This run uses the IHP SG13G2 PDK with a modified .lib file. The gates' delay, capacitance and power values were changed, so the results differ from those of the original IHP SG13G2. The other PDK files (.lef, .gds, wire RC) are unchanged.

File: config.mk
export PLATFORM = ihp-sg13g2
export DESIGN_NAME = mult_div_seq
export DESIGN_NICKNAME = d
export VERILOG_FILES = /design/src/rtl/mult_div_seq.sv
export SDC_FILE = /design/constraint.sdc
export NUM_CORES = 1
export LEC_CHECK = 0
export BUFFER_PORTS_ARGS = -buffer_cell sg13g2_buf_2
export CORE_AREA = 18 18 282 285
export DETAILED_ROUTE_END_ITERATION = 10
export DIE_AREA = 0 0 300 303
export GPL_TIMING_DRIVEN = 0
export LIB_FILES = /design/modified/sg13g2_stdcell_typ_1p20V_25C.lib
export PLACE_DENSITY = 0.76
export SYNTH_ARGS = -nofsm -noshare
export SYNTH_HDL_FRONTEND = slang
export SYNTH_SLANG_ARGS = --single-unit
File: constraint.sdc
create_clock -name clock -period 3.5 [get_ports clock]
set_input_delay 0.35 -clock clock [delete_from_list [all_inputs] [get_ports clock]]
set_output_delay 0.35 -clock clock [all_outputs]
set_load 0.01 [all_outputs]
File: src/rtl/mult_div_seq.sv
// Iterative multiply/divide unit: shift-add multiply or restoring divide, one bit per clock.
// The 64-bit result lands in hi/lo, and lo is written back to the register bank for one cycle.
module mult_div_seq #(
    parameter int unsigned size = 32
) (
    input  logic            clock,
    input  logic            reset_n,
    input  logic            start,
    input  logic [1:0]      op,
    input  logic [size-1:0] A,
    input  logic [size-1:0] B,
    input  logic [4:0]      dest_reg,
    output logic            busy,
    output logic            done,
    output logic            div0,
    output logic [size-1:0] hi,
    output logic [size-1:0] lo,
    output logic [4:0]      WriteReg,
    output logic [size-1:0] WriteData,
    output logic            RegWrite
);

    localparam int unsigned CW = $clog2(size);

    typedef enum logic [1:0] {IDLE, RUN, FIX, DONE} state_t;

    state_t state, next_state;

    logic [CW-1:0]     count;
    logic [2*size:0]   acc;
    logic [size-1:0]   mcand;
    logic [size-1:0]   a_orig;
    logic              is_div, neg_res, neg_rem, dz;

    logic              accept;
    logic [size-1:0]   mag_a, mag_b;
    logic [size:0]     mul_sum;
    logic [size+1:0]   trial;
    logic [2*size:0]   acc_step;
    logic [2*size-1:0] prod_fix;
    logic [size-1:0]   quot_fix, rem_fix;

    always_ff @(posedge clock or negedge reset_n) begin
        if (!reset_n) state <= IDLE;
        else          state <= next_state;
    end

    always_comb begin
        next_state = state;
        case (state)
            IDLE: if (start) next_state = RUN;
            RUN:  if (count == CW'(size - 1)) next_state = FIX;
            FIX:  next_state = DONE;
            DONE: next_state = IDLE;
            default: next_state = IDLE;
        endcase
    end

    assign accept    = (state == IDLE) && start;
    assign busy      = (state != IDLE);
    assign done      = (state == DONE);
    assign RegWrite  = (state == DONE);
    assign WriteData = lo;

    // Multiply and divide share the accumulator: {carry/rem, multiplier/quotient}.
    always_comb begin
        mag_a   = (op[1] && A[size-1]) ? -A : A;
        mag_b   = (op[1] && B[size-1]) ? -B : B;
        mul_sum = {1'b0, acc[2*size-1:size]} + {1'b0, mcand};
        trial   = {1'b0, acc[2*size-1:size-1]} - {2'b00, mcand};
        if (is_div) begin
            if (!trial[size+1]) acc_step = {trial[size:0], acc[size-2:0], 1'b1};
            else                acc_step = {acc[2*size-1:0], 1'b0};
        end else begin
            if (acc[0]) acc_step = {1'b0, mul_sum, acc[size-1:1]};
            else        acc_step = acc >> 1;
        end
        prod_fix = neg_res ? -acc[2*size-1:0] : acc[2*size-1:0];
        quot_fix = neg_res ? -acc[size-1:0] : acc[size-1:0];
        rem_fix  = neg_rem ? -acc[2*size-1:size] : acc[2*size-1:size];
    end

    always_ff @(posedge clock or negedge reset_n) begin
        if (!reset_n) begin
            count    <= '0;
            acc      <= '0;
            mcand    <= '0;
            a_orig   <= '0;
            is_div   <= 1'b0;
            neg_res  <= 1'b0;
            neg_rem  <= 1'b0;
            dz       <= 1'b0;
            div0     <= 1'b0;
            hi       <= '0;
            lo       <= '0;
            WriteReg <= '0;
        end else begin
            case (state)
                IDLE: if (accept) begin
                    count    <= '0;
                    acc      <= {{(size+1){1'b0}}, (op[0] ? mag_a : mag_b)};
                    mcand    <= op[0] ? mag_b : mag_a;
                    a_orig   <= A;
                    is_div   <= op[0];
                    neg_res  <= op[1] & (A[size-1] ^ B[size-1]);
                    neg_rem  <= op[1] & A[size-1];
                    dz       <= op[0] & (B == '0);
                    div0     <= 1'b0;
                    WriteReg <= dest_reg;
                end
                RUN: begin
                    acc   <= acc_step;
                    count <= count + 1'b1;
                end
                FIX: begin
                    if (!is_div) begin
                        {hi, lo} <= prod_fix;
                    end else if (dz) begin
                        // Divide by zero reports the raw dividend, not the magnitude.
                        lo   <= '1;
                        hi   <= a_orig;
                        div0 <= 1'b1;
                    end else begin
                        lo <= quot_fix;
                        hi <= rem_fix;
                    end
                end
                default: ;
            endcase
        end
    end

endmodule

File: ihp-sg13g2_excerpts/config.mk
# Excerpt of ihp-sg13g2/config.mk
# A value set with ?= is a default, which the design's own settings replace.
export DONT_USE_CELLS += \
sg13g2_lgcp_1 \
sg13g2_sighold \
sg13g2_slgcp_1 \
sg13g2_dfrbp_2
export CORE_MARGIN ?= 17.5
export PLACE_DENSITY ?= 0.65
export MIN_ROUTING_LAYER    ?= Metal2
export MAX_ROUTING_LAYER    ?= Metal5
File: ihp-sg13g2_excerpts/tech.lef
# Excerpt of ihp-sg13g2/lef/sg13g2_tech.lef
LAYER Metal2
  TYPE ROUTING ;
  DIRECTION VERTICAL ;
  PITCH 0.48 ;
  WIDTH 0.20 ;
END Metal2
LAYER Metal3
  TYPE ROUTING ;
  DIRECTION HORIZONTAL ;
  PITCH 0.42 ;
  WIDTH 0.20 ;
END Metal3
LAYER Metal4
  TYPE ROUTING ;
  DIRECTION VERTICAL ;
  PITCH 0.48 ;
  WIDTH 0.20 ;
END Metal4
LAYER Metal5
  TYPE ROUTING ;
  DIRECTION HORIZONTAL ;
  PITCH 0.42 ;
  WIDTH 0.20 ;
END Metal5
# Excerpt of ihp-sg13g2/lef/sg13g2_stdcell.lef
SITE CoreSite
  CLASS CORE ;
  SIZE 0.48 BY 3.78 ;
END CoreSite
File: ihp-sg13g2_excerpts/setRC.tcl
# Excerpt of ihp-sg13g2/setRC.tcl
# Resistance in kohm and capacitance in pF, per um of wire. Final timing uses extracted values instead.
set_layer_rc -layer Metal2 -resistance 2.53519E-03 -capacitance 1.69121E-04
set_layer_rc -layer Metal3 -resistance 1.54329E-03 -capacitance 1.82832E-04
set_layer_rc -layer Metal4 -resistance 6.31424E-04 -capacitance 1.66454E-04
set_layer_rc -layer Metal5 -resistance 6.84051E-04 -capacitance 8.57431E-05
set_wire_rc -signal -resistance 2.07259E-03 -capacitance 1.73072E-04
set_wire_rc -clock -resistance 2.48603E-03 -capacitance 1.44812E-04
File: ihp-sg13g2_excerpts/modified/cells.lib
/* modified .lib: these are not the original PDK's values */
/* Excerpt of the modified library that the flow read. It holds, for a selection of cell families,
   the type with the most total area after synthesis of run 1. It also covers part of the worst
   setup path after synthesis of run 1. Some of that path's arcs have their delay table, with only
   the index points near the path's slews and loads. Where several tables fit an arc's edges, the
   slowest sets its delay; tables that set no delay on this path are left out. The other tables are
   samples, cut to their first index points. Other cells, attributes and tables are omitted. */
/* /design/modified/sg13g2_stdcell_typ_1p20V_25C.lib (modified) */
library (sg13g2_stdcell_typ_1p20V_25C) {
  delay_model : table_lookup;
  capacitive_load_unit (1,pf);
  leakage_power_unit : "1pW";
  time_unit : "1ns";
  voltage_unit : "1V";
  nom_voltage : 1.2;
  power_lut_template (POWER_7x7ds1) {
    variable_1 : input_transition_time;
    variable_2 : total_output_net_capacitance;
  }
  lu_table_template (TIMING_DELAY_7x7ds1) {
    variable_1 : input_net_transition;
    variable_2 : total_output_net_capacitance;
  }
  power_lut_template (passive_POWER_7x1ds1) {
    variable_1 : input_transition_time;
  }
  cell (sg13g2_a21oi_1) {
    area : 9.072;
    cell_leakage_power : 77.8444;
    pin (Y) {
      direction : "output";
      function : "!((A1*A2)+B1)";
    }
    pin (A1) {
      direction : "input";
      capacitance : 0.00325503;
    }
    pin (A2) {
      direction : "input";
      capacitance : 0.00329345;
    }
    pin (B1) {
      direction : "input";
      capacitance : 0.00310855;
    }
  }
  cell (sg13g2_a221oi_1) {
    area : 14.5152;
    pin (Y) {
      direction : "output";
      function : "!((A1*A2)+(B1*B2)+C1)";
      timing () {
        related_pin : "B1";
        timing_sense : negative_unate;
        timing_type : combinational;
        when : "(A1 * !A2 * B2 * !C1)";
        cell_fall (TIMING_DELAY_7x7ds1) {
          index_1 ("0.0186, 0.0966, 0.174");
          index_2 ("0.001, 0.0234");
          values ( \
            "0.0566664, 0.174273", \
            "0.0957716, 0.226755", \
            "0.120664, 0.273073" \
          );
        }
      }
    }
    pin (A1) {
      direction : "input";
      capacitance : 0.00320387;
    }
    pin (A2) {
      direction : "input";
      capacitance : 0.00324267;
    }
    pin (B1) {
      direction : "input";
      capacitance : 0.00315849;
    }
    pin (B2) {
      direction : "input";
      capacitance : 0.00326224;
    }
    pin (C1) {
      direction : "input";
      capacitance : 0.00308437;
    }
  }
  cell (sg13g2_and2_1) {
    area : 9.072;
    cell_leakage_power : 66.0528;
    pin (X) {
      direction : "output";
      function : "(A*B)";
    }
    pin (A) {
      direction : "input";
      capacitance : 0.00236458;
    }
    pin (B) {
      direction : "input";
      capacitance : 0.00235859;
    }
  }
  cell (sg13g2_and4_1) {
    area : 14.5152;
    pin (X) {
      direction : "output";
      function : "(A*B*C*D)";
      timing () {
        related_pin : "B";
        timing_sense : positive_unate;
        timing_type : combinational;
        cell_fall (TIMING_DELAY_7x7ds1) {
          index_1 ("0.0186, 0.0966");
          index_2 ("0.001, 0.0234");
          values ( \
            "0.07662, 0.140641", \
            "0.118249, 0.183404" \
          );
        }
      }
    }
    pin (A) {
      direction : "input";
      capacitance : 0.00220389;
    }
    pin (B) {
      direction : "input";
      capacitance : 0.00232108;
    }
    pin (C) {
      direction : "input";
      capacitance : 0.00231681;
    }
    pin (D) {
      direction : "input";
      capacitance : 0.00232421;
    }
  }
  cell (sg13g2_buf_1) {
    area : 7.2576;
    cell_leakage_power : 70.6029;
    pin (X) {
      direction : "output";
      function : "A";
    }
    pin (A) {
      direction : "input";
      capacitance : 0.00190125;
    }
  }
  cell (sg13g2_buf_8) {
    area : 23.5872;
    pin (X) {
      direction : "output";
      function : "A";
      timing () {
        related_pin : "A";
        timing_sense : positive_unate;
        timing_type : combinational;
        cell_rise (TIMING_DELAY_7x7ds1) {
          index_1 ("0.0186, 0.0966");
          index_2 ("0.001, 0.1872");
          values ( \
            "0.0670445, 0.154453", \
            "0.112414, 0.201234" \
          );
        }
      }
    }
    pin (A) {
      direction : "input";
      capacitance : 0.00719526;
    }
  }
  cell (sg13g2_dfrbpq_1) {
    area : 48.9888;
    cell_leakage_power : 224.627;
    pin (Q) {
      direction : "output";
      function : "IQ";
      timing () {
        related_pin : "CLK";
        timing_sense : non_unate;
        timing_type : rising_edge;
        cell_fall (TIMING_DELAY_7x7ds1) {
          index_1 ("0.0186, 0.0966, 0.174");
          index_2 ("0.001, 0.0234, 0.039");
          values ( \
            "0.197485, 0.267671, 0.311976", \
            "0.245624, 0.315972, 0.360452", \
            "0.277987, 0.348297, 0.392728" \
          );
        }
      }
    }
    pin (CLK) {
      direction : "input";
      capacitance : 0.00276968;
      internal_power () {
        rise_power (passive_POWER_7x1ds1) {
          index_1 ("0.0186, 0.0966, 0.174");
          values ( \
            "0.0140294, 0.0135388, 0.0135724" \
          );
        }
      }
    }
    pin (D) {
      direction : "input";
      capacitance : 0.00141962;
    }
    pin (RESET_B) {
      direction : "input";
      capacitance : 0.00508666;
    }
    ff (IQ,IQN) {
      clear : "RESET_B'";
      clocked_on : "CLK";
      next_state : "D";
    }
  }
  cell (sg13g2_inv_1) {
    area : 5.4432;
    cell_leakage_power : 33.3917;
    pin (Y) {
      direction : "output";
      function : "!(A)";
      timing () {
        related_pin : "A";
        timing_sense : negative_unate;
        timing_type : combinational;
        cell_rise (TIMING_DELAY_7x7ds1) {
          index_1 ("0.0186, 0.0966");
          index_2 ("0.001, 0.0234, 0.039");
          values ( \
            "0.0259115, 0.10697, 0.161453", \
            "0.0501901, 0.160498, 0.217151" \
          );
        }
      }
    }
    pin (A) {
      direction : "input";
      capacitance : 0.00203589;
    }
  }
  cell (sg13g2_mux2_1) {
    area : 18.144;
    cell_leakage_power : 152.73;
    pin (X) {
      direction : "output";
      function : "(!S*A0)+(S*A1)";
      timing () {
        related_pin : "A0";
        timing_sense : positive_unate;
        timing_type : combinational;
        cell_rise (TIMING_DELAY_7x7ds1) {
          index_1 ("0.0186, 0.0966");
          index_2 ("0.001, 0.0234, 0.039");
          values ( \
            "0.0769849, 0.1458, 0.189055", \
            "0.111591, 0.18073, 0.22408" \
          );
        }
      }
    }
    pin (A0) {
      direction : "input";
      capacitance : 0.00264152;
    }
    pin (A1) {
      direction : "input";
      capacitance : 0.00274038;
    }
    pin (S) {
      direction : "input";
      capacitance : 0.00479779;
    }
  }
  cell (sg13g2_nand2_1) {
    area : 7.2576;
    cell_leakage_power : 36.5605;
    pin (Y) {
      direction : "output";
      function : "!(A*B)";
      timing () {
        related_pin : "A";
        timing_sense : negative_unate;
        timing_type : combinational;
        cell_fall (TIMING_DELAY_7x7ds1) {
          index_1 ("0.0186, 0.0966");
          index_2 ("0.001, 0.0234, 0.039");
          values ( \
            "0.0256269, 0.105521, 0.159701", \
            "0.0449915, 0.140759, 0.19565" \
          );
        }
      }
    }
    pin (A) {
      direction : "input";
      capacitance : 0.00245304;
    }
    pin (B) {
      direction : "input";
      capacitance : 0.0025314;
    }
  }
  cell (sg13g2_nor2_1) {
    area : 7.2576;
    cell_leakage_power : 57.2172;
    pin (Y) {
      direction : "output";
      function : "!(A+B)";
    }
    pin (A) {
      direction : "input";
      capacitance : 0.00209807;
    }
    pin (B) {
      direction : "input";
      capacitance : 0.00201415;
    }
  }
  cell (sg13g2_nor4_2) {
    area : 21.7728;
    pin (Y) {
      direction : "output";
      function : "!(A+B+C+D)";
      timing () {
        related_pin : "C";
        timing_sense : negative_unate;
        timing_type : combinational;
        cell_rise (TIMING_DELAY_7x7ds1) {
          index_1 ("0.0186, 0.0966, 0.174, 0.3294");
          index_2 ("0.001, 0.0468, 0.078");
          values ( \
            "0.105213, 0.421482, 0.63359", \
            "0.13244, 0.451523, 0.664273", \
            "0.150742, 0.479455, 0.692479", \
            "0.176993, 0.536051, 0.751075" \
          );
        }
      }
    }
    pin (A) {
      direction : "input";
      capacitance : 0.00397363;
    }
    pin (B) {
      direction : "input";
      capacitance : 0.00394484;
    }
    pin (C) {
      direction : "input";
      capacitance : 0.00391372;
    }
    pin (D) {
      direction : "input";
      capacitance : 0.00381844;
    }
  }
  cell (sg13g2_o21ai_1) {
    area : 9.072;
    cell_leakage_power : 75.984;
    pin (Y) {
      direction : "output";
      function : "!((A1+A2)*B1)";
      timing () {
        related_pin : "A1";
        timing_sense : negative_unate;
        timing_type : combinational;
        cell_fall (TIMING_DELAY_7x7ds1) {
          index_1 ("0.0966, 0.174");
          index_2 ("0.001, 0.0234");
          values ( \
            "0.0812655, 0.195976", \
            "0.0997735, 0.228991" \
          );
        }
      }
      internal_power () {
        related_pin : "B1";
        rise_power (POWER_7x7ds1) {
          index_1 ("0.0186, 0.0966, 0.174");
          index_2 ("0.001, 0.0234");
          values ( \
            "0.00302075, 0.00393678", \
            "0.00274719, 0.00351578", \
            "0.00301166, 0.00325777" \
          );
        }
      }
    }
    pin (A1) {
      direction : "input";
      capacitance : 0.00242752;
    }
    pin (A2) {
      direction : "input";
      capacitance : 0.00240523;
    }
    pin (B1) {
      direction : "input";
      capacitance : 0.00231093;
    }
  }
  cell (sg13g2_or2_1) {
    area : 9.072;
    cell_leakage_power : 87.3202;
    pin (X) {
      direction : "output";
      function : "(A+B)";
    }
    pin (A) {
      direction : "input";
      capacitance : 0.00241938;
    }
    pin (B) {
      direction : "input";
      capacitance : 0.00225118;
    }
  }
  cell (sg13g2_or4_1) {
    area : 14.5152;
    pin (X) {
      direction : "output";
      function : "(A+B+C+D)";
      timing () {
        related_pin : "A";
        timing_sense : positive_unate;
        timing_type : combinational;
        cell_fall (TIMING_DELAY_7x7ds1) {
          index_1 ("0.0186, 0.0966");
          index_2 ("0.001, 0.0234, 0.039");
          values ( \
            "0.145334, 0.213168, 0.245197", \
            "0.165758, 0.233576, 0.266166" \
          );
        }
      }
    }
    pin (A) {
      direction : "input";
      capacitance : 0.00253609;
    }
    pin (B) {
      direction : "input";
      capacitance : 0.00244721;
    }
    pin (C) {
      direction : "input";
      capacitance : 0.0024151;
    }
    pin (D) {
      direction : "input";
      capacitance : 0.00233464;
    }
  }
  cell (sg13g2_xnor2_1) {
    area : 14.5152;
    cell_leakage_power : 177.238;
    pin (Y) {
      direction : "output";
      function : "!(A^B)";
      timing () {
        related_pin : "B";
        timing_sense : positive_unate;
        timing_type : combinational;
        when : "A";
        cell_fall (TIMING_DELAY_7x7ds1) {
          index_1 ("0.0186, 0.0966");
          index_2 ("0.001, 0.0234");
          values ( \
            "0.0740981, 0.168086", \
            "0.107077, 0.20355" \
          );
        }
      }
      internal_power () {
        related_pin : "B";
        rise_power (POWER_7x7ds1) {
          index_1 ("0.0186, 0.0966");
          index_2 ("0.001, 0.0234");
          values ( \
            "0.0111365, 0.0110902", \
            "0.0106645, 0.0108852" \
          );
        }
      }
    }
    pin (A) {
      direction : "input";
      capacitance : 0.00545314;
    }
    pin (B) {
      direction : "input";
      capacitance : 0.00493566;
    }
  }
}
Results with the modified .lib:
---- Use of the excerpt's cells after synthesis of run 1 ----
cells by type
  cell                           count  area of all instances (um2)
  dfrbpq_1                       210    10287.6
  xnor2_1                        193    2801.4
  o21ai_1                        304    2757.9
  nand2_1                        316    2293.4
  mux2_1                         97     1760.0
  buf_1                          231    1676.5
  a21oi_1                        124    1124.9
  nor2_1                         121    878.2
  inv_1                          120    653.2
  or2_1                          39     353.8
  buf_8                          14     330.2
  nor4_2                         13     283.0
  a221oi_1                       17     246.8
  and2_1                         26     235.9
  or4_1                          9      130.6
  and4_1                         7      101.6
  types not in the excerpt (20)  521    5722.8
  all cells                      2362   31637.8

---- Slew, load and delay along the worst setup path after synthesis of run 1 ----
No wires, ideal clock.
start of the path
  kind .................................... reg2reg
  launch clock arrival .................... 0.0000 ns
arc by arc
  cell      timing arc  edges         slew at the input (ns)  fanout  output load (pF)  cell delay (ns)
  dfrbpq_1  CLK to Q    rise to fall  0.0000                  1       0.0071            0.2050
  buf_8     A to X      fall to fall  0.0408                  6       0.0146            0.0942
  nor2b_2   B_N to Y    fall to fall  0.0263                  1       0.0071            0.0939
  buf_8     A to X      fall to fall  0.0334                  6       0.0179            0.0913
  a22oi_1   B2 to Y     fall to rise  0.0274                  1       0.0024            0.0746
  and4_1    D to X      rise to rise  0.0768                  1       0.0073            0.2042
  buf_8     A to X      rise to rise  0.0618                  4       0.0142            0.0984
  a221oi_1  B1 to Y     rise to fall  0.0273                  3       0.0084            0.1007
  nor4_2    C to Y      fall to rise  0.1317                  2       0.0050            0.1689
  o21ai_1   A1 to Y     rise to fall  0.1313                  1       0.0071            0.1224
  buf_8     A to X      fall to fall  0.0799                  6       0.0191            0.1184
  and4_1    B to X      fall to fall  0.0298                  1       0.0071            0.1000
  buf_8     A to X      fall to fall  0.0403                  4       0.0130            0.0932
  or4_1     A to X      fall to fall  0.0255                  1       0.0063            0.1633
  a21oi_2   A1 to Y     fall to rise  0.0411                  4       0.0137            0.1094
  a221oi_1  C1 to Y     rise to fall  0.1068                  2       0.0044            0.0788
  o21ai_1   A1 to Y     fall to rise  0.0976                  1       0.0032            0.1240
  buf_4     A to X      rise to rise  0.0829                  4       0.0268            0.1519
  buf_8     A to X      rise to rise  0.0550                  10      0.0251            0.0996
  nand2_1   A to Y      rise to fall  0.0331                  1       0.0049            0.0437
  xnor2_1   B to Y      fall to fall  0.0386                  1       0.0031            0.0916
  a22oi_1   B1 to Y     fall to rise  0.0463                  1       0.0024            0.0944
  o21ai_1   B1 to Y     rise to fall  0.0798                  1       0.0014            0.0543
at the end point
  data arrival time ....................... 2.5761 ns
  data required time ...................... 3.3415 ns
  setup slack ............................. 0.7654 ns

Results with the modified .lib:
==> results.txt, run 1 <==
----------------------------------------------------
[Synthesis]
  Share of synthesized cell area in and, or, nand and nor gates ... 21.1%
  Combinational family with the most area after synthesis ... simple AND/OR/NAND/NOR gates
  Nets in the synthesized netlist ... 2,436
  Fraction of the yosys area taken by sequential cells ... 32.5%
  Cell variety after synth ... 36
  Post-synthesis mux area share ... 5.56%
  Syn_area_per_cell ... 13.4 um2
  Cell area after technology mapping ... 0.0316 mm2
  Parity-gate share of the synthesized area counting xor and xnor cells ... 11.7%
  Number of standard cells after synthesis ... 2,362
  Warnings from Yosys ... 1
  Synth Register Bits ... 210
  Compound-gate portion of the synthesized area ... 17.4%

[Cells and area]
  Non-filler instance count after layout ... 2,752
  Share of the core filled with cells ... 51.7%
  Number of antenna repair diodes ... 0
  Commonest non-fill, non-tap cell in the layout ... buf_1
  Share of cells above drive strength 1 ... 12.0%
  P&R area growth vs syn ... 13.9%
  Design area ... 0.0360 mm2
  Leading cell types in the layout, fill and taps excluded ... 423 x buf_1, 316 x nand2_1, 304 x o21ai_1
  Number of nets in the layout ... 2,826

[Job]
  Number of max-cap violations ... 0

[Route]
  Metal3 layer wire length in the routed design ... 41,200 um
  Number of vias per cell after detailed routing ... 6.86
  Total detailed-routing wirelength ... 94,500 um
  First-iteration detailed-routing DRC count ... 1,838
  Length of routed wiring on Metal2 ... 41,600 um
  Number of iterations in the first detailed-routing pass ... 5
  Metal4 Routed Length ... 11,100 um
  Overall via count from detail_route ... 18.9k
  Remaining DRCs ... 0
  Final routed wire length divided by cell count ... 34.3 um
  Number of nets with antenna violations after detailed routing ... 0

[Placement]
  Setup WS pre-CTS ... -0.360 ns
  Final Wtd Congestion ... 0.573
  Placed wire-length estimate ... 78,100 um
  Post-Place Cells ... 2,703
  Post-place instance area ... 0.0344 mm2
  Count of input and output buffers ... 155

[Global routing]
  Largest net degree at the start of global routing ... 9
  Gr ovfl total ... 0
  Wire length of the first global-routing pass ... 137,000 um
  Aggregate global-route resource usage ... 13.2%
  Antenna violations before repair ... 0
  Vias in the first global route ... 17.7k

[Clock tree]
  Post-CTS Hold Buffers ... 0
  CTS Sinks ... 210
  Number of buffers created by CTS ... 32
  Worst-Skew Late Latency ... 0.38 ns
  Max Root-Sink Buffers ... 3
  CTS tree ... built
  Clock transition time at the flip-flop clock pins of the worst setup and hold paths ... 0.03 ns
  Clk Tree Root Cell ... buf_8
  Number of levels the H-tree was split into ... 2

[STA]
  Finish-stage setup viols ... 0
  Pins over their fanout limit ... 0
  Fin Setup TNS ... 0 ns
  Transition time at the pin with the least slew margin ... 0.507 ns
  Portion of the clock cycle consumed by the worst path in the final layout ... 95.8%
  Max-slew headroom ... 79.8%
  Worst clock skew on the final layout ... 0.0127 ns
  Final setup slack of the worst path ... 0.147 ns
  Maximum clock frequency ... 298 MHz
  Worst-case hold slack ... 0.194 ns
  Post-layout min period ... 3.35 ns
  Max-slew violations ... 0
  Number of endpoints with negative hold slack in the final report ... 0

[Power and ir drop]
  Pwr per Cell Area ... 463 mW/mm2
  Reg power frac ... 34.4%
  Leak Pwr ... 1570 nW
  Switching power ... 5.42 mW
  Power consumption ... 16.7 mW
  Logic pwr share ... 53.4%
  Net switching share of the total power ... 32.5%
  Maximum resistive drop on vdd ... 0.0466 V
  Internal power summed over all cells ... 11.3 mW
  Clock Power Share ... 12.2%

[Floorplan]
  Core Footprint ... 0.0697 mm2
  Starting density of the core ... 45.4%
  Well-tap cell count ... 0
  Die ar. ... 0.0909 mm2
  Vertical die dimension ... 303 um
  Number of placed I/O pins ... 179
  Die Span X ... 300 um
  Site row count ... 70

[Hold path]
  Worst Hold Path Cells ... 2
  Type of the worst min-delay path ... in2reg

[Critical path]
  Required time of the worst setup path ... 3.72 ns
  Minimum setup slack among reg-to-reg paths ... 0.15 ns
  Worst r2r path cells ... 20
  Arrival time of the worst setup path ... 3.57 ns
  Type of destination of the critical path ... flop
  Largest fanout on the critical path ... 8
  Path type of the worst setup path ... reg2reg
  Type of element launching the critical path ... flop

[Status]
  Run status ... completed

----------------------------------------------------
-- power groups by stage --
| stage | Clock [mW] | Combinational [mW] | Sequential [mW] |
|---|---|---|---|
| 4_1_cts | 2.01 | 8.52 | 5.73 |
| 3_5_place_dp | 0 | 8.44 | 5.77 |
| 6_report | 2.03 | 8.91 | 5.74 |
| 3_3_place_gp | 0 | 7.83 | 5.79 |
| 2_1_floorplan | 0 | 6.32 | 5.71 |
| 5_1_grt | 2.10 | 9.53 | 5.78 |
-- worst max-delay path, stage by stage (launching register included) --
cell	delay, ns
dfrbpq_1	0.22
buf_4	0.11
nor4_2	0.21
nand4_1	0.18
nor4_2	0.22
nand4_1	0.15
nor4_2	0.16
nand2b_2	0.08
nor4_2	0.18
nand3b_1	0.12
buf_4	0.13
or4_1	0.18
buf_4	0.12
buf_8	0.10
buf_2	0.16
buf_4	0.14
buf_2	0.16
o21ai_1	0.17
xnor2_1	0.09
o21ai_1	0.22
nand2_1	0.08
-- timing repair --
action                                  CTS  global route
setup buffers                             1            14
endpoints found under the setup margin   24            43
pin swaps                                 2            16
resized for setup                         7            14
-- Yosys cell counts (all sizes together) --
cell type	count	area [um2]
xnor2	193	2800
or4	9	131
inv	122	668
mux2	97	1760
nor3	38	374
and2	26	236
dfrbpq	210	10300
nand2	317	2300
nor2b	44	406
nand3b	11	140
a22oi	92	998
buf	337	3020
a21oi	128	1180
or2	39	354
o21ai	304	2760
and3	5	63.5
a21o	26	330
and4	7	102
or3	12	152
a221oi	17	247
nand4	10	109
nand3	33	299
xor2	62	900
nor2	121	878
nand2b	64	586
nor4	38	555
-- per-layer routing --
layer,vias to the layer above,GRT usage (%),share of wire (%)
Metal5,-,0.0378,0.44
Metal4,48,2.29,12
Metal3,1287,20.6,44
Metal2,8811,30.9,44
Metal1,8735,-,-
-- final timing paths --
kind                                           end                from
setup / recovery                hi[16]$_DFFE_PN0P_  acc[1]$_DFFE_PN0P_
hold / removal             WriteReg[4]$_DFFE_PN0P_         dest_reg[4]
setup reg to reg                hi[16]$_DFFE_PN0P_  acc[1]$_DFFE_PN0P_
hold reg to reg                  hi[8]$_DFFE_PN0P_   hi[8]$_DFFE_PN0P_
max in group asynchronous    a_orig[4]$_DFFE_PN0P_             reset_n
min in group asynchronous      neg_res$_DFFE_PN0P_             reset_n
-- layout make-up --
class | count | area, um2
Fill cell | 4066 | 33700
Buffer | 337 | 3040
Inverter | 122 | 671
Sequential cell | 210 | 10300
Clock inverter | 1 | 18.1
Multi-Input combinational cell | 1693 | 17700
Clock buffer | 33 | 1390
Timing Repair Buffer | 356 | 2960
-- kinds of logic (layout without fill, tap and decap cells) --
group / after synthesis / count (layout)
AO/OA/AOI/OAI: 567 / 567
buffers and inverters: 459 / 849
flip-flops: 210 / 210
multiplexers: 97 / 97
AND/OR/NAND/NOR: 774 / 774
XOR/XNOR: 255 / 255
-- flip-flops by register name, summed over array words and instances (netlist names) --
name and flops:
neg_rem 1, hi 32, WriteData 32, neg_res 1
a_orig 32, is_div 1, dz 1, state 2
acc 65, count 5, WriteReg 5, mcand 32
div0 1
(Power assumes the default switching activity.)
==> inputs of run 2 (changes only) <==
PLACE_DENSITY = 0.7   (was 0.76)
Results with the modified .lib:
==> run 2 against run 1 <==
Net effect:
- worst hold slack lost 0.012 ns
- setup slack got worse by 0.029 ns
- via count shrank 1.2%
- non-clock buffer count increased by 9
- fmax shrank 0.86%
- sequential power is essentially flat
- utilization barely moved
- critical path depth shrank 1
- cell area about the same
- clock-buffer cell count is the same
- first-iteration DRC count decreased by 14%
- critical path type unchanged
- critical endpoint is now acc[61]$_DFFE_PN0P_
==> results.txt, run 2 (synthesis results as in run 1) <==
----------------------------------------------------
[Status]
  Run status ... completed

[STA]
  Pins over their fanout limit ... 0 (unchanged)
  Fin Setup TNS ... 0 ns (unchanged)
  Number of endpoints with negative hold slack in the final report ... 0 (unchanged)
  Finish-stage setup viols ... 0 (unchanged)
  Portion of the clock cycle consumed by the worst path in the final layout ... 96.6% (+0.83 points)
  Worst-case hold slack ... 0.182 ns (-0.0116 ns)
  Max-slew headroom ... 76.9% (-2.9 points)
  Final setup slack of the worst path ... 0.118 ns (-0.0292 ns)
  Transition time at the pin with the least slew margin ... 0.579 ns (+0.0721 ns)
  Max-slew violations ... 0 (unchanged)
  Setup repair after global routing missed its margin ... true
  Post-layout min period ... 3.38 ns (+0.0292 ns)
  Maximum clock frequency ... 296 MHz (-0.86%)
  Worst clock skew on the final layout ... 0.0175 ns (+0.00471 ns)

[Power and ir drop]
  Leak Pwr ... 1570 nW (about the same)
  Maximum resistive drop on vdd ... 0.00969 V (-79%)
  Pwr per Cell Area ... 458 mW/mm2 (-0.96%)

[Global routing]
  Metal3 usage ... 20.8% (+0.13 points)
  Aggregate global-route resource usage ... 13.2% (+0.057 points)
  Largest net degree at the start of global routing ... 9 (unchanged)
  Most crowded layer after global routing ... Metal2
  Gr ovfl total ... 0 (unchanged)
  Metal2 global-route usage ... 31.3% (+0.39 points)
  Vias in the first global route ... 17.7k (+0.040%)
  Wire length of the first global-routing pass ... 137,000 um (about the same)
  Antenna violations before repair ... 0 (unchanged)
  Metal4 demand-to-capacity share in global routing ... 2.03% (-0.25 points)

[Route]
  Number of nets with antenna violations after detailed routing ... 0 (unchanged)
  Final routed wire length divided by cell count ... 34.3 um (about the same)
  Overall via count from detail_route ... 18.7k (-1.2%)
  Remaining DRCs ... 0 (unchanged)
  First-iteration detailed-routing DRC count ... 1,588 (-14%)
  Total detailed-routing wirelength ... 94,800 um (+0.32%)
  Number of vias per cell after detailed routing ... 6.76 (-1.5%)
  Number of iterations in the first detailed-routing pass ... 5 (unchanged)

[Critical path]
  Largest fanout on the critical path ... 8 (unchanged)
  Ordered cell list for the critical path ... buf_8 > buf_4 > nor2b_1 > a22oi_1 > and4_2 > a221oi_1 > nor4_2 > o21ai_1 > buf_8 > and4_2 > or4_1 > a21oi_2 > a221oi_1 > o21ai_1 > buf_4 > nand2_2 > xnor2_1 > o21ai_1 > a221oi_1
  Type of element launching the critical path ... flop
  Kind of cell adding the most delay to the critical path ... compound AO/OA/AOI/OAI gates
  Required time of the worst setup path ... 3.68 ns (-0.04 ns)
  Crit path depth ... 19 (-5.0%)
  Highest-delay cell along the critical path ... a221oi_1
  Critical R2R Launch ... acc[33]$_DFFE_PN0P_
  Start point of the critical path ... acc[33]$_DFFE_PN0P_
  Worst r2r path cells ... 19 (-5.0%)
  Type of destination of the critical path ... flop
  Arrival time of the worst setup path ... 3.56 ns (about the same)
  Path type of the worst setup path ... reg2reg
  Crit path buffers/inverters ... 4 (-3)
  Highest cell delay on the worst timing path ... 0.32 ns (+0.10 ns)

[Clock tree]
  Number of levels the H-tree was split into ... 2 (unchanged)
  Number of buffers created by CTS ... 32 (unchanged)
  CTS tree ... built
  Clk Tree Root Cell ... buf_8
  Clock transition time at the flip-flop clock pins of the worst setup and hold paths ... 0.04 ns (about the same)
  Worst-Skew Late Latency ... 0.38 ns (about the same)
  Max Root-Sink Buffers ... 3 (unchanged)
  CTS Sinks ... 210 (unchanged)

[Floorplan]
  Core Footprint ... 0.0697 mm2 (unchanged)
  Die Span X ... 300 um (unchanged)
  Die ar. ... 0.0909 mm2 (unchanged)
  Starting density of the core ... 45.4% (unchanged)
  Site row count ... 70 (unchanged)
  Vertical die dimension ... 303 um (unchanged)
  Number of placed I/O pins ... 179 (unchanged)
  Well-tap cell count ... 0 (unchanged)

[Hold path]
  Worst Hold Path Cells ... 2 (unchanged)
  Beginning of the worst hold path ... dest_reg[0]
  Type of the worst min-delay path ... in2reg

[Cells and area]
  Commonest non-fill, non-tap cell in the layout ... buf_1
  P&R area growth vs syn ... 13.8% (about the same)
  Share of cells above drive strength 1 ... 12.1% (+0.069 points)
  Largest Register ... acc
  Number of nets in the layout ... 2,835 (+0.32%)
  Non-filler instance count after layout ... 2,761 (+0.33%)
  Filler cell count ... 4,078 (+0.30%)
  Leading cell types in the layout, fill and taps excluded ... 435 x buf_1, 316 x nand2_1, 304 x o21ai_1
  Flip-flop count of the largest register after layout ... 65 (unchanged)
  Number of antenna repair diodes ... 0 (unchanged)
  Design area ... 0.0360 mm2 (about the same)

[Placement]
  Final Wtd Congestion ... 0.559 (-2.4%)
  Placed wire-length estimate ... 78,200 um (about the same)
  Count of input and output buffers ... 155 (unchanged)
  Post-place instance area ... 0.0344 mm2 (unchanged)
  Post-Place Cells ... 2,703 (unchanged)
  Setup WS pre-CTS ... -0.386 ns (-0.0258 ns)

[Job]
  Number of max-cap violations ... 0 (unchanged)

----------------------------------------------------
[run 2: cell types whose count changed in the layout (fill, tap and decap cells not counted), sizes merged]
| cell | change |
|---|---|
| buf | +9 |
[run 2: path summary, 6_finish.rpt]
path / endpoint / slack (ns)
min reg2reg: hi[9]$_DFFE_PN0P_ / 0.33
max reg2reg: acc[61]$_DFFE_PN0P_ / 0.12
min in group asynchronous: mcand[9]$_DFFE_PN0P_ / 0.58
max in group asynchronous: a_orig[4]$_DFFE_PN0P_ / 1.87
max: acc[61]$_DFFE_PN0P_ / 0.12
min: WriteReg[0]$_DFFE_PN0P_ / 0.18
[run 2: metal layers]
layer / up-vias / wire, um
Metal1: 8736 / -
Metal2: 8732 / 42600
Metal5: - / 164
Metal4: 27 / 10600
Metal3: 1166 / 41400
[run 2: worst reg2reg max path, stage delays in order (launching register included)]
cell and delay (ns):
dfrbpq_1 0.23, buf_8 0.10, buf_4 0.12, nor2b_1 0.09
a22oi_1 0.11, and4_2 0.17, a221oi_1 0.32, nor4_2 0.13
o21ai_1 0.27, buf_8 0.18, and4_2 0.23, or4_1 0.10
a21oi_2 0.11, a221oi_1 0.17, o21ai_1 0.13, buf_4 0.14
nand2_2 0.03, xnor2_1 0.14, o21ai_1 0.18, a221oi_1 0.25
[run 2: what timing repair did]
item | CTS | global route
gates resized for setup | 10 | 16
hold buffers | 0 | 0
endpoints found under the setup margin | 26 | 43
setup buffers | 7 | 21
pin swaps | 10 | 16
[run 2: where the power goes]
| part | switching (mW) | internal (mW) |
|---|---|---|
| Combinational | 4.44 | 4.30 |
| Sequential | 0.179 | 5.56 |
| Clock | 0.731 | 1.29 |
| Total | 5.35 | 11.2 |
[run 2: metrics by stage]
stage	power, mW	util [%]
final	16.5	51.6
after global routing	17.3	51.6
after CTS	16.3	51.4
after detailed placement	14.2	49.3
after global placement	13.7	47.4
after floorplan	12.0	-
[run 2: layout make-up]
type / count / area, um2 / share of cell area, %
Buffer: 333 / 2920 / 8.11
Clock buffer: 33 / 1390 / 3.85
Inverter: 122 / 673 / 1.87
Multi-Input combinational cell: 1693 / 17700 / 49.1
Timing Repair Buffer: 369 / 3040 / 8.43
Clock inverter: 1 / 18.1 / 0.0504
Sequential cell: 210 / 10300 / 28.6
==> inputs of run 3 (changes only) <==
ABC_AREA = 1   (was unset)
CORE_AREA = 18 18 283 286   (was 18 18 282 285)
DIE_AREA = 0 0 301 304   (was 0 0 300 303)
Results with the modified .lib:
==> run 3 against run 2 <==
Net effect:
- the flow now finishes with violations (negative setup slack)
- sequential share of layout area shrank 0.81 points
- sequential power grew 11%
- largest power group unchanged
- fmax shrank 4.1%
- synthesized area grew 0.96%
- cell area grew 2.9%
- register-to-register slack lost 0.15 ns
- critical path type unchanged
- critical path depth grew 23
- synthesized cell count grew 19%
- global-route usage grew 0.27 points
- die area grew 0.66%
==> results.txt, run 3 <==
----------------------------------------------------
[Power and ir drop]
  Reg power frac ... 36.1% (+1.4 points)
  Pwr per Cell Area ... 477 mW/mm2 (+4.0%)
  Maximum resistive drop on vdd ... 0.0140 V (+45%)
  Leak Pwr ... 1490 nW (-5.4%)
  Net switching share of the total power ... 34.5% (+2.1 points)
  Switching power ... 6.10 mW (+14%)
  Logic pwr share ... 52.5% (-0.5 points)
  Power consumption ... 17.7 mW (+7.0%)
  Clock Power Share ... 11.4% (-0.9 points)
  Internal power summed over all cells ... 11.6 mW (+3.7%)

[Synthesis]
  Most numerous cell in the Yosys netlist ... nand2_1
  Most frequently used flop master after synthesis ... dfrbpq_1
  Synth Register Bits ... 210 (unchanged)
  Share of the synthesized area in the top cell type ... 32.2% (-0.31 points)
  Cell area after technology mapping ... 0.0319 mm2 (+0.96%)
  Cell variety after synth ... 33 (-8.3%)
  Warnings from Yosys ... 1 (unchanged)
  Number of standard cells after synthesis ... 2,815 (+19%)
  Nets in the synthesized netlist ... 2,889 (+19%)
  Syn_area_per_cell ... 11.3 um2 (-15%)
  Post-synthesis cell type with the largest combined area ... dfrbpq_1
  Synth top cells by count ... 708 x nand2_1, 361 x nand3_1, 345 x inv_1
  Fraction of the yosys area taken by sequential cells ... 32.2% (-0.31 points)
  Dominant cells by area after synthesis ... dfrbpq_1 32%, nand2_1 16%, nand3_1 10%

[STA]
  Portion of the clock cycle consumed by the worst path in the final layout ... 101% (+4.1 points)
  Post-layout min period ... 3.53 ns (+0.145 ns)
  Transition time at the pin with the least slew margin ... 0.471 ns (-0.107 ns)
  Pins over their fanout limit ... 0 (unchanged)
  Max-slew headroom ... 81.2% (+4.3 points)
  Final setup slack of the worst path ... -0.0276 ns (-0.145 ns)
  Maximum clock frequency ... 283 MHz (-4.1%)
  Finish-stage setup viols ... 2 (+2)
  Worst clock skew on the final layout ... 0.0195 ns (+0.00207 ns)
  Max-slew violations ... 0 (unchanged)
  Number of endpoints with negative hold slack in the final report ... 0 (unchanged)
  Setup repair after global routing missed its margin ... true

[Global routing]
  Wire length of the first global-routing pass ... 142,000 um (+3.3%)
  Largest net degree at the start of global routing ... 9 (unchanged)
  Antenna violations before repair ... 0 (unchanged)
  Aggregate global-route resource usage ... 13.5% (+0.27 points)
  Vias in the first global route ... 19.4k (+9.5%)
  Gr ovfl total ... 0 (unchanged)

[Placement]
  Placed wire-length estimate ... 80,300 um (+2.8%)
  Post-place instance area ... 0.0348 mm2 (+1.0%)
  Final Wtd Congestion ... 0.562 (+0.63%)
  Setup WS pre-CTS ... -0.537 ns (-0.151 ns)
  Count of input and output buffers ... 165 (+6.5%)
  Post-Place Cells ... 3,161 (+17%)

[Critical path]
  Highest cell delay on the worst timing path ... 0.24 ns (-0.08 ns)
  Required time of the worst setup path ... 3.74 ns (+0.06 ns)
  Type of destination of the critical path ... flop
  Minimum setup slack among reg-to-reg paths ... -0.03 ns (-0.15 ns)
  Most common cell on crit path ... buf_1
  Path type of the worst setup path ... reg2reg
  Arrival time of the worst setup path ... 3.77 ns (+0.21 ns)
  Highest-delay cell along the critical path ... dfrbpq_1
  Largest fanout on the critical path ... 7 (-1)
  Type of element launching the critical path ... flop

[Cells and area]
  Commonest non-fill, non-tap cell in the layout ... nand2_1
  Leading cell types in the layout, fill and taps excluded ... 692 x nand2_1, 468 x buf_1, 361 x nand3_1
  Number of antenna repair diodes ... 0 (unchanged)
  Non-filler instance count after layout ... 3,270 (+18%)
  Design area ... 0.0371 mm2 (+2.9%)
  Largest Register ... acc
  P&R area growth vs syn ... 16.0%
  Share of cells above drive strength 1 ... 9.66% (-2.4 points)
  Flip-flop count of the largest register after layout ... 65 (unchanged)
  Number of nets in the layout ... 3,344 (+18%)

[Route]
  Number of iterations in the first detailed-routing pass ... 5 (unchanged)
  Final routed wire length divided by cell count ... 29.8 um (-13%)
  Number of nets with antenna violations after detailed routing ... 0 (unchanged)
  Remaining DRCs ... 0 (unchanged)
  Number of vias per cell after detailed routing ... 6.23 (-7.8%)
  Overall via count from detail_route ... 20.4k (+9.2%)
  First-iteration detailed-routing DRC count ... 1,865 (+17%)
  Total detailed-routing wirelength ... 97,500 um (+2.9%)

[Hold path]
  Type of the worst min-delay path ... in2reg

[Clock tree]
  Clk Tree Root Cell ... buf_8
  Max Root-Sink Buffers ... 3 (unchanged)
  Number of buffers created by CTS ... 32 (unchanged)
  CTS tree ... built
  Worst-Skew Late Latency ... 0.39 ns (about the same)
  CTS Sinks ... 210 (unchanged)
  Clock transition time at the flip-flop clock pins of the worst setup and hold paths ... 0.03 ns (about the same)
  Number of levels the H-tree was split into ... 2 (unchanged)

[Floorplan]
  Number of placed I/O pins ... 179 (unchanged)
  Die Span X ... 301 um (+0.33%)
  Well-tap cell count ... 0 (unchanged)
  Core Footprint ... 0.0700 mm2 (+0.36%)
  Starting density of the core ... 45.6% (+0.27 points)
  Vertical die dimension ... 304 um (+0.33%)
  Site row count ... 70 (unchanged)
  Die ar. ... 0.0915 mm2 (+0.66%)

[Status]
  Violated checks ... negative setup slack
  Run status ... finished, violations left

[Job]
  Number of max-cap violations ... 0 (unchanged)

----------------------------------------------------
==> run 3: cell type report <==
class                           count  area, um2
Sequential cell                   210      10300
Inverter                          360       2040
Clock buffer                       33       1390
Multi-Input combinational cell   1980      17500
Fill cell                        4236      32900
Timing Repair Buffer              425       3600
Buffer                            261       2200
Clock inverter                      1       18.1
==> run 3: worst max-delay path: cells and delay by family, from the launching register on <==
family	cells	cell delay, ns
AND/OR/NAND/NOR	24	1.63
buffers and inverters	18	1.53
flip-flops	1	0.24
==> run 3: power groups by stage <==
stage / clock network (mW) / registers (mW) / logic [mW]
3_3_place_gp: 0 / 6.42 / 8.12
3_5_place_dp: 0 / 6.40 / 8.70
6_report: 2.02 / 6.37 / 9.28
2_1_floorplan: 0 / 6.39 / 5.83
4_1_cts: 2.01 / 6.36 / 8.82
5_1_grt: 2.10 / 6.45 / 10.1
==> run 3: metrics by stage <==
step           hold slack, ns  util (%)  setup TNS (ns)
6_report                0.194      53.0         -0.0278
5_1_grt                 0.149      53.0           -7.44
4_1_cts                 0.163      52.1               0
3_5_place_dp            0.332      49.7          -14.14
3_3_place_gp            0.325      47.8          -79.01
2_1_floorplan           0.314         -               0
==> run 3: kinds of logic after synthesis <==
logic type / synth area share (%)
flip-flops: 32.2
AND/OR/NAND/NOR: 37.5
buffers and inverters: 13.2
AO/OA/AOI/OAI: 11.5
multiplexers: 0.625
XOR/XNOR: 4.95
==> run 3: repair_timing <==
item                                    CTS  global route
gates resized for setup                  24            54
gates cloned                              0             0
hold buffers                              0             0
pin swaps                                 7            20
setup buffers                            30            54
endpoints found under the setup margin   54            70
==> run 3: worst paths after layout <==
kind	from	end	cells past startpoint
worst min register to register	a_orig[12]$_DFFE_PN0P_	a_orig[12]$_DFFE_PN0P_	2
max in group asynchronous	reset_n	acc[20]$_DFFE_PN0P_	6
worst max-delay path	acc[32]$_DFFE_PN0P_	acc[51]$_DFFE_PN0P_	42
worst max register to register	acc[32]$_DFFE_PN0P_	acc[51]$_DFFE_PN0P_	42
worst min-delay path	dest_reg[2]	WriteReg[2]$_DFFE_PN0P_	2
min in group asynchronous	reset_n	acc[61]$_DFFE_PN0P_	3
==> run 3: layer usage <==
layer,up-vias,track usage [%],wire length [um]
Metal1,9900,-,-
Metal2,9131,31.4,42700
Metal3,1302,21.6,42200
Metal4,47,2.13,12200
Metal5,-,0,370
